===== src/rtl/wide_add_sequencer.sv =====
// Multi-cycle LSW-first slice sequencer for a combinational WIDTH-bit adder.
// Define WIDE_ADD_SUB_EN to add the op_sub port (two's-complement subtract).
module wide_add_sequencer #(
  parameter int WIDTH = 16,
  parameter int WORDS = 4
) (
  input  logic                   CLK,
  input  logic                   RST,
  input  logic                   in_valid,
  output logic                   in_ready,
  input  logic [WORDS*WIDTH-1:0] op_a,
  input  logic [WORDS*WIDTH-1:0] op_b,
  input  logic                   op_cin,
`ifdef WIDE_ADD_SUB_EN
  input  logic                   op_sub,
`endif
  output logic [WIDTH-1:0]       add_A,
  output logic [WIDTH-1:0]       add_B,
  output logic                   add_Cin,
  output logic                   add_EN,
  input  logic [WIDTH-1:0]       add_Sum,
  input  logic                   add_Cout,
  output logic                   out_valid,
  input  logic                   out_ready,
  output logic [WORDS*WIDTH-1:0] result,
  output logic                   result_cout
);

  localparam int OW = WORDS * WIDTH;
  localparam int IW = (WORDS > 1) ? $clog2(WORDS) : 1;

  typedef enum logic [1:0] {
    IDLE,
    RUN,
    DONE
  } state_e;

  state_e          state_q, state_d;
  logic [OW-1:0]   a_q, a_d;
  logic [OW-1:0]   b_q, b_d;
  logic [OW-1:0]   res_q, res_d;
  logic            carry_q, carry_d;
  logic            cout_q, cout_d;
  logic [IW-1:0]   idx_q, idx_d;
  logic            sub_now;
  logic            acc_sub;
  logic [OW+WIDTH-1:0] res_cat;
  logic [WIDTH-1:0]    b_slice;

`ifdef WIDE_ADD_SUB_EN
  logic sub_q, sub_d;
  assign sub_now = sub_q;
  assign acc_sub = op_sub;
`else
  assign sub_now = 1'b0;
  assign acc_sub = 1'b0;
`endif

  // New Sum slice enters at the top; after WORDS shifts it sits LSW-aligned
  assign res_cat = {add_Sum, res_q};
  assign b_slice = sub_now ? ~b_q[WIDTH-1:0] : b_q[WIDTH-1:0];

  assign in_ready    = (state_q == IDLE);
  assign add_EN      = (state_q == RUN);
  assign out_valid   = (state_q == DONE);
  assign add_A       = add_EN ? a_q[WIDTH-1:0] : '0;
  assign add_B       = add_EN ? b_slice : '0;
  assign add_Cin     = add_EN ? carry_q : 1'b0;
  assign result      = res_q;
  assign result_cout = cout_q;

  always_comb begin
    state_d = state_q;
    a_d     = a_q;
    b_d     = b_q;
    res_d   = res_q;
    carry_d = carry_q;
    cout_d  = cout_q;
    idx_d   = idx_q;
`ifdef WIDE_ADD_SUB_EN
    sub_d   = sub_q;
`endif
    unique case (state_q)
      IDLE: begin
        if (in_valid) begin
          a_d     = op_a;
          b_d     = op_b;
          carry_d = acc_sub ? 1'b1 : op_cin;
          idx_d   = '0;
`ifdef WIDE_ADD_SUB_EN
          sub_d   = op_sub;
`endif
          state_d = RUN;
        end
      end
      RUN: begin
        res_d   = res_cat[OW+WIDTH-1:WIDTH];
        carry_d = add_Cout;
        a_d     = a_q >> WIDTH;
        b_d     = b_q >> WIDTH;
        idx_d   = idx_q + 1'b1;
        if (idx_q == IW'(WORDS - 1)) begin
          cout_d  = add_Cout;
          idx_d   = '0;
          state_d = DONE;
        end
      end
      DONE: begin
        if (out_ready) state_d = IDLE;
      end
      default: state_d = IDLE;
    endcase
  end

  always_ff @(posedge CLK or posedge RST) begin
    if (RST) begin
      state_q <= IDLE;
      a_q     <= '0;
      b_q     <= '0;
      res_q   <= '0;
      carry_q <= 1'b0;
      cout_q  <= 1'b0;
      idx_q   <= '0;
`ifdef WIDE_ADD_SUB_EN
      sub_q   <= 1'b0;
`endif
    end else begin
      state_q <= state_d;
      a_q     <= a_d;
      b_q     <= b_d;
      res_q   <= res_d;
      carry_q <= carry_d;
      cout_q  <= cout_d;
      idx_q   <= idx_d;
`ifdef WIDE_ADD_SUB_EN
      sub_q   <= sub_d;
`endif
    end
  end

endmodule


===== config.mk =====
export PLATFORM = ihp-sg13g2
export DESIGN_NAME = wide_add_sequencer
export DESIGN_NICKNAME = d
export VERILOG_FILES = /design/src/rtl/wide_add_sequencer.sv
export SDC_FILE = /design/constraint.sdc
export NUM_CORES = 1
export LEC_CHECK = 0
export ABC_AREA = 1
export BUFFER_PORTS_ARGS = -buffer_cell sg13g2_buf_4
export CORE_UTILIZATION = 55
export DETAILED_ROUTE_END_ITERATION = 16
export HOLD_SLACK_MARGIN = 0.06
export MAX_ROUTING_LAYER = Metal4
export PLACE_DENSITY = 0.83
export SETUP_SLACK_MARGIN = 0.02
export SLEW_MARGIN = 5
export SYNTH_ARGS = -nofsm -noshare
export SYNTH_HDL_FRONTEND = slang
export SYNTH_SLANG_ARGS = --single-unit

===== constraint.sdc =====
create_clock -name CLK -period 6.1 [get_ports CLK]
set_input_delay 1.22 -clock CLK [delete_from_list [all_inputs] [get_ports CLK]]
set_output_delay 1.22 -clock CLK [all_outputs]
set_load 0.1 [all_outputs]

==> results.md, run 1 <==
| Result | Reported |
|:---|:---|
| TritonRoute pass-1 iters | 5 |
| Sort of element at the start of the critical path | register |
| Area of the core | 31,800 um2 |
| Root buffer cell | buf_8 |
| Setup repair after global routing missed its margin | false |
| I/O Buffers | 250 |
| Iter 0 DRT Violations | 441 |
| Static leakage power | 770 nW |
| Area growth syn-to-layout | 27.2% |
| Via count of the first global-routing pass | 8,491 |
| Required time of the critical path | 4.88 ns |
| # hold bufs at CTS | 0 |
| Overall global routing resource usage | 15.2% |
| Total number of vias | 7,989 |
| Worst slew margin relative to its limit | 86.4% |
| Worst hold path type | register to register |
| Number of clock sinks | 198 |
| Die area | 46,100 um2 |
| CTS clk-pin slew, worst paths | 0.03 ns |
| Final-report max-slew violation count | 0 |
| Most common library cell in the layout ignoring fill and taps | nand2_1 |
| Final critical path time including I/O delays and setup | 2.94 ns |
| Final-report hold violation count | 0 |
| Fraction of layout cells with a size suffix above 1 | 21.2% |
| Highest-count cells in the layout ignoring fill and taps | 523 x nand2_1, 250 x buf_4, 198 x dfrbpq_1, 132 x buf_1, 97 x nand3_1 |
| Horizontal extent of the die | 215 um |
| Crit path kind | register to output port |
| Violated checks | fanout limit |
| Reg-to-reg critical path startpoint | state_q[0] |
| Maximum clock insertion buffer count | 3 |
| Mapped cell area | 17,800 um2 |
| Tightest Pin Transition | 0.340 ns |
| Cell row count | 47 |
| Routed wire length per instance | 26.6 um |
| Gr ovfl total | 0 |
| Top-Level Pins | 251 |
| DRC viols | 0 |
| Initial antenna violation count | 0 |
| Total of warnings raised by yosys | 1 |
| Final routed wirelength across all metal layers | 38.3 mm |
| Weighted congestion reported at the end of routability-driven placement | 0.700 |
| Final cell utilization of the core | 71.0% |
| Nets in the synthesized netlist | 1,223 |
| Final hold slack | 0.289 ns |
| N_taps | 0 |
| Hold depth | 2 |
| Worst reg-to-reg setup slack | 4.29 ns |
| Synthesis-stage register bit count | 198 |
| Endpoint, Worst Hold | b_q[60] |
| Source of the worst hold timing path | b_q[60] |
| Final setup vio count | 0 |
| Pin count of the biggest net entering global routing | 17 |
| Post-Route Skew | 0.0142 ns |
| Cell count after synthesis | 1,073 |
| Filler cells | 1,413 |
| Worst-skew pair later-pin latency | 0.38 ns |
| Ant diodes | 0 |
| CTS tree | built |
| Pins over their fanout limit | 1 |
| Global-route wire length before repair | 58.2 mm |
| Antenna Nets Post-Route | 0 |
| Depth of the worst register-to-register path | 8 |
| Crit-path max FO | 8 |
| Sequential area share after synthesis | 54.6% |
| Areal power density over the cells | 315 nW/um2 |
| Final worst-path cycle share | 48.2% |
| Maximum Capacitance Violations | 0 |
| Worst flop-to-flop path endpoint | a_q[62] |
| Critical Path AT | 1.72 ns |
| DP HPWL | 29.8 mm |
| Highest achievable clock rate | 340 MHz |
| DR vias/cell | 5.56 |
| Height of the die | 215 um |
| Maximum resistive drop on vdd | 6950 uV |
| Number of unique standard cell types used by synthesis | 20 |
| Net total in the final layout | 1,583 |
| Summed negative setup slack over all endpoints | 0 ns |
| Total setup buffers inserted after CTS | 0 |
| Startpoint of the most critical setup path | state_q[0] |
| Number of gates resized after CTS | 0 |
| Type of element capturing the critical path | output port |
| CTS buffer count | 49 |
| Run status | complete, but fails checks |
| H-tree depth | 5 |
| Mean post-synth cell area | 16.6 um2 |
| Effective utilization at floorplan | 55.8% |
[cell type report]
| class | count | area, um2 | area share [%] |
|---|---|---|---|
| inverter | 38 | 223 | 0.988 |
| clock inverter | 6 | 32.7 | 0.145 |
| sequential | 198 | 9700 | 42.9 |
| multi-input combinational | 764 | 6540 | 29.0 |
| timing repair buffer | 382 | 4590 | 20.3 |
| clock buffer | 49 | 1500 | 6.66 |
[Yosys cell counts]
master / n / area [um2]
nand2_1: 523 / 3800
a21oi_1: 2 / 18.1
buf_4: 6 / 87.1
nand2_2: 1 / 10.9
dfrbpq_1: 198 / 9700
nand2b_1: 3 / 27.2
inv_2: 2 / 14.5
nor2b_2: 1 / 12.7
nor2_2: 1 / 10.9
inv_1: 35 / 191
buf_8: 38 / 896
o21ai_1: 36 / 327
nor2b_1: 33 / 299
buf_2: 16 / 145
buf_16: 2 / 90.7
inv_8: 1 / 18.1
nand3_1: 97 / 880
mux2_1: 62 / 1120
buf_1: 11 / 79.8
nor2_1: 5 / 36.3
[worst max-delay path, cell delays in order (launching register included)]
cell,delay (ns)
dfrbpq_1,0.25
nand2_2,0.12
buf_1,0.18
buf_1,0.19
buf_1,0.15
buf_1,0.14
nor2b_1,0.11
buf_4,0.20
[power by group]
part           switching (W)  internal (W)  total [W]
Combinational        0.00208      0.000981    0.00306
Clock               0.000401      0.000781    0.00118
Sequential          0.000245       0.00262    0.00286
[per-stage QoR]
stage | cell area (um2) | total power [W] | instances | setup slack [ns]
finish | 22600 | 0.00711 | 1437 | 3.16
global route | 22600 | 0.00741 | 1437 | 3.00
CTS | 22600 | 0.00711 | 1437 | 3.12
detailed placement | 21100 | 0.00590 | 1382 | 3.15
global placement | 21100 | 0.00584 | 1382 | 3.22
floorplan | 17800 | 0.00534 | 1073 | 1.31
[how the worst max path moves through the flow]
stage / end / cells after the start
6_report: add_B[12] / 7
3_3_place_gp: result[15] / 8
2_1_floorplan: a_q[0] / 1
5_1_grt: add_B[12] / 8
4_1_cts: add_B[12] / 8
3_5_place_dp: result[15] / 8
[cells by family after synthesis]
group                  after synthesis  share of synthesized area, %
AO/OA/AOI/OAI                       38                          1.94
buffers and inverters              111                          8.57
flip-flops                         198                          54.6
multiplexers                        62                          6.33
AND/OR/NAND/NOR                    664                          28.6
[sequential cells by signal, indices dropped and copies added (netlist names)]
| register | count |
|---|---|
| result_cout | 1 |
| b_q | 64 |
| idx_q | 2 |
| carry_q | 1 |
| a_q | 64 |
| state_q | 2 |
| result | 64 |
[per-layer routing]
| layer | share of wire, % | routed length, um | vias up | GRT usage, % |
|---|---|---|---|---|
| Metal5 | 0 | 0 | - | - |
| Metal4 | 1.7 | 668 | 0 | 0.125 |
| Metal3 | 44 | 16800 | 114 | 17.1 |
| Metal2 | 54 | 20800 | 3610 | 27.9 |
| Metal1 | - | - | 4265 | - |
Note: power is estimated with default switching activity, not from simulation.
==> inputs of run 2 (changes only) <==
--- a/config.mk
+++ b/config.mk
@@ -5,13 +5,13 @@
 export SDC_FILE = /design/constraint.sdc
 export NUM_CORES = 1
 export LEC_CHECK = 0
-export ABC_AREA = 1
+export ABC_AREA = 0
 export BUFFER_PORTS_ARGS = -buffer_cell sg13g2_buf_4
-export CORE_UTILIZATION = 55
+export CORE_UTILIZATION = 54
 export DETAILED_ROUTE_END_ITERATION = 16
 export HOLD_SLACK_MARGIN = 0.06
 export MAX_ROUTING_LAYER = Metal4
-export PLACE_DENSITY = 0.83
+export PLACE_DENSITY = 0.82
 export SETUP_SLACK_MARGIN = 0.02
 export SLEW_MARGIN = 5
 export SYNTH_ARGS = -nofsm -noshare
==> constraint.sdc (replaced) <==
create_clock -name CLK -period 2.95 [get_ports CLK]
set_input_delay 0.59 -clock CLK [delete_from_list [all_inputs] [get_ports CLK]]
set_output_delay 0.59 -clock CLK [all_outputs]
set_load 0.1 [all_outputs]
==> run 2 against run 1 <==
The run still ends with fanout limit unresolved. Clock-buffer cell count did not move. Final cell count fell by 13%. Critical path depth did not move. Setup slack got worse by 2.5 ns. Global-route usage barely moved. Non-clock buffer count rose by 15. Total power rose by 90%. Synthesized cell count fell by 18%. Final area fell by 2.2%.
==> results.md, run 2 <==
| Result | Reported | vs previous |
|:---|:---|:---|
| Root buffer cell | buf_8 | unchanged |
| Capturing instance or port of the critical path | add_A[11] | was add_B[12] |
| Maximum Capacitance Violations | 0 | unchanged |
| Top post-synthesis cells by count | 198 x dfrbpq_1, 194 x a22oi_1, 108 x nand2_1, 100 x nor2b_1, 67 x o21ai_1 | was 523 x nand2_1, 198 x dfrbpq_1, 97 x nand3_1, 62 x mux2_1, 38 x buf_8 |
| Count of placed standard cells including taps | 1,198 | was 1,382 |
| Total setup buffers inserted after CTS | 0 | unchanged |
| Height of the die | 213 um | was 215 um |
| Most common library cell in the layout ignoring fill and taps | buf_4 | was nand2_1 |
| Most frequently used cell type in the post-synthesis netlist | dfrbpq_1 | was nand2_1 |
| CTS tree | built | unchanged |
| DRC viols | 0 | unchanged |
| Cell area after placement | 20,600 um2 | was 21,100 um2 |
| Routed wire length per instance | 30.2 um | was 26.6 um |
| Run status | complete, but fails checks | unchanged |
| # hold bufs at CTS | 0 | unchanged |
| Summed negative setup slack over all endpoints | 0 ns | unchanged |
| Final critical path time including I/O delays and setup | 2.30 ns |  |
| Nets in the synthesized netlist | 1,029 | was 1,223 |
| DP HPWL | 29.7 mm | was 29.8 mm |
| Maximum resistive drop on vdd | 8150 uV | was 6950 uV |
| Post-Route Skew | 0.00750 ns | was 0.0142 ns |
| Number of unique standard cell types used by synthesis | 22 | was 20 |
| Static leakage power | 736 nW | was 770 nW |
| Net total in the final layout | 1,399 | was 1,583 |
| Final setup vio count | 0 | unchanged |
| Initial antenna violation count | 0 | unchanged |
| Mapped cell area | 17,100 um2 | was 17,800 um2 |
| Seq pwr share | 42.0% | was 40.3% |
| Final instance count without filler cells | 1,253 | was 1,437 |
| Psw | 0.00497 W | was 0.00272 W |
| Reg-to-reg critical path startpoint | state_q[1] | was state_q[0] |
| Library cell with the largest summed area after synthesis | dfrbpq_1 | unchanged |
| Mean post-synth cell area | 19.4 um2 | was 16.6 um2 |
| Die area | 45,300 um2 | was 46,100 um2 |
| Power share of the clock group | 18.0% | was 16.6% |
| Final-report max-slew violation count | 0 | unchanged |
| DR vias/cell | 6.33 | was 5.56 |
| Dominant cells by area after synthesis | dfrbpq_1 57%, a22oi_1 12%, mux2_1 6.9%, nor2b_1 5.3%, buf_8 4.8% | was dfrbpq_1 55%, nand2_1 21%, mux2_1 6.3%, buf_8 5.0%, nand3_1 5.0% |
| Areal power density over the cells | 609 nW/um2 | was 315 nW/um2 |
| Setup repair after global routing missed its margin | false | unchanged |
| Pin count of the biggest net entering global routing | 17 | unchanged |
| Proportion of netlist area held by the largest area contributor | 56.8% | was 54.6% |
| Internal power contribution | 0.00849 W | was 0.00438 W |
| H-tree depth | 5 | unchanged |
| Worst reg-to-reg setup slack | 1.23 ns | was 4.29 ns |
| Total of warnings raised by yosys | 1 | unchanged |
| Number of gates resized after CTS | 0 | unchanged |
| Number of clock sinks | 198 | unchanged |
| Type of element capturing the critical path | output port | unchanged |
| Maximum clock insertion buffer count | 3 | unchanged |
| Worst-skew pair later-pin latency | 0.37 ns | was 0.38 ns |
| Sequential area share after synthesis | 56.8% | was 54.6% |
| Total number of vias | 7,929 | was 7,989 |
| Highest-count cells in the layout ignoring fill and taps | 250 x buf_4, 198 x dfrbpq_1, 194 x a22oi_1, 145 x buf_1, 108 x nand2_1 | was 523 x nand2_1, 250 x buf_4, 198 x dfrbpq_1, 132 x buf_1, 97 x nand3_1 |
| CTS clk-pin slew, worst paths | 0.03 ns | about the same |
| Final Power | 0.0135 W | was 0.00711 W |
| Worst flop-to-flop path endpoint | result[37] | was a_q[62] |
| Worst slew margin relative to its limit | 82.7% | was 86.4% |
| Part of the total power dissipated in combinational logic | 40.0% | was 43.1% |
| Global-route wire length before repair | 57.7 mm | was 58.2 mm |
| Antenna Nets Post-Route | 0 | unchanged |
| Violated checks | fanout limit | unchanged |
| Effective utilization at floorplan | 55.5% | was 55.8% |
| Worst hold path type | register to register | unchanged |
| Critical Path AT | 1.71 ns | was 1.72 ns |
| Overall global routing resource usage | 15.2% | about the same |
| Finished Cell Area | 22,100 um2 | was 22,600 um2 |
| Proportion of total power due to net switching | 36.9% | was 38.3% |
| Sort of element at the start of the critical path | register | unchanged |
| I/O Buffers | 250 | unchanged |
| Via count of the first global-routing pass | 8,071 | was 8,491 |
| Final-report hold violation count | 0 | unchanged |
| Synthesis-stage register bit count | 198 | unchanged |
| Weighted congestion reported at the end of routability-driven placement | 0.657 | was 0.700 |
| Top-Level Pins | 251 | unchanged |
| TritonRoute pass-1 iters | 4 | was 5 |
| Horizontal extent of the die | 213 um | was 215 um |
| Crit-path max FO | 8 | unchanged |
| Pins over their fanout limit | 1 | unchanged |
| Crit path kind | register to output port | unchanged |
| Depth of the worst register-to-register path | 7 | was 8 |
| Primary FF master, synth | dfrbpq_1 | unchanged |
| Iter 0 DRT Violations | 410 | was 441 |
| Ant diodes | 0 | unchanged |
| Tightest Pin Transition | 0.433 ns | was 0.340 ns |
| Cell count after synthesis | 879 | was 1,073 |
| Area growth syn-to-layout | 29.4% | was 27.2% |
| Final worst-path cycle share | 77.8% |  |
| Source of the worst hold timing path | a_q[57] | was b_q[60] |
| Fraction of layout cells with a size suffix above 1 | 24.3% | was 21.2% |
| Required time of the critical path | 2.36 ns | was 4.88 ns |
| CTS buffer count | 49 | unchanged |
| Gr ovfl total | 0 | unchanged |
| Final routed wirelength across all metal layers | 37.9 mm | was 38.3 mm |
| N_taps | 0 | unchanged |
| Startpoint of the most critical setup path | state_q[1] | was state_q[0] |
| Cell row count | 46 | was 47 |
| Area of the core | 30,800 um2 | was 31,800 um2 |
| Highest achievable clock rate | 436 MHz |  |
## run 2: changes by cell type after synthesis, sizes merged, moves of 2 or more
cell / change
nor2: -3
mux2: +3
nand3: -94
buf: +5
and2: +33
inv: -14
a21oi: -2
nor2b: +66
a22oi: +194
nand2: -415
o21ai: +31
## run 2: critical path, stage by stage, from the launching register on
cell and delay, ns:
dfrbpq_1 0.23, nand2b_2 0.24, inv_8 0.04, buf_1 0.16, buf_1 0.18, buf_1 0.18, and2_1 0.13, buf_4 0.17
## run 2: how the worst min path moves through the flow
stage,to,slack (ns),cells past startpoint
floorplan,a_q[63],0.27,2
global placement,b_q[48],0.28,2
detailed placement,b_q[52],0.29,2
CTS,b_q[52],0.30,2
global route,a_q[49],0.30,2
finish,a_q[57],0.30,2
## run 2: power by group through the flow
stage / Clock (W) / Combinational (W) / Sequential (W)
6_report: 0.00243 / 0.00539 / 0.00565
3_5_place_dp: 0 / 0.00537 / 0.00567
2_1_floorplan: 0 / 0.00290 / 0.00702
4_1_cts: 0.00244 / 0.00540 / 0.00565
3_3_place_gp: 0 / 0.00530 / 0.00564
5_1_grt: 0.00255 / 0.00567 / 0.00574
## run 2: per-layer routing
| layer | routed length (um) | track usage [%] |
|---|---|---|
| Metal5 | 0 | - |
| Metal4 | 1080 | 0.0195 |
| Metal3 | 15500 | 15.9 |
| Metal2 | 21300 | 29.5 |
## run 2: kinds of logic (layout without fill, tap and decap cells)
family	after synthesis	in the layout	synth area share [%]
flip-flops	198	198	56.8
multiplexers	65	65	6.91
AO/OA/AOI/OAI	261	261	15.9
AND/OR/NAND/NOR	253	253	12.3
buffers and inverters	102	476	8.03
## run 2: layout make-up
| class | count | area [um2] |
|---|---|---|
| multi-input cells | 579 | 6010 |
| flip-flops and latches | 198 | 9700 |
| inverters | 24 | 145 |
| repair buffers | 397 | 4710 |
| fillers | 1350 | 8690 |
| clock buffers | 49 | 1500 |
| clock inverters | 6 | 32.7 |
## run 2: stage by stage
stage	worst slack [ns]	hold slack [ns]	utilization, %
after CTS	0.628	0.296	71.8
final	0.655	0.295	71.8
after global routing	0.499	0.305	71.8
after global placement	1.04	0.281	66.8
after floorplan	0.447	0.270	-
after detailed placement	1.00	0.288	66.8
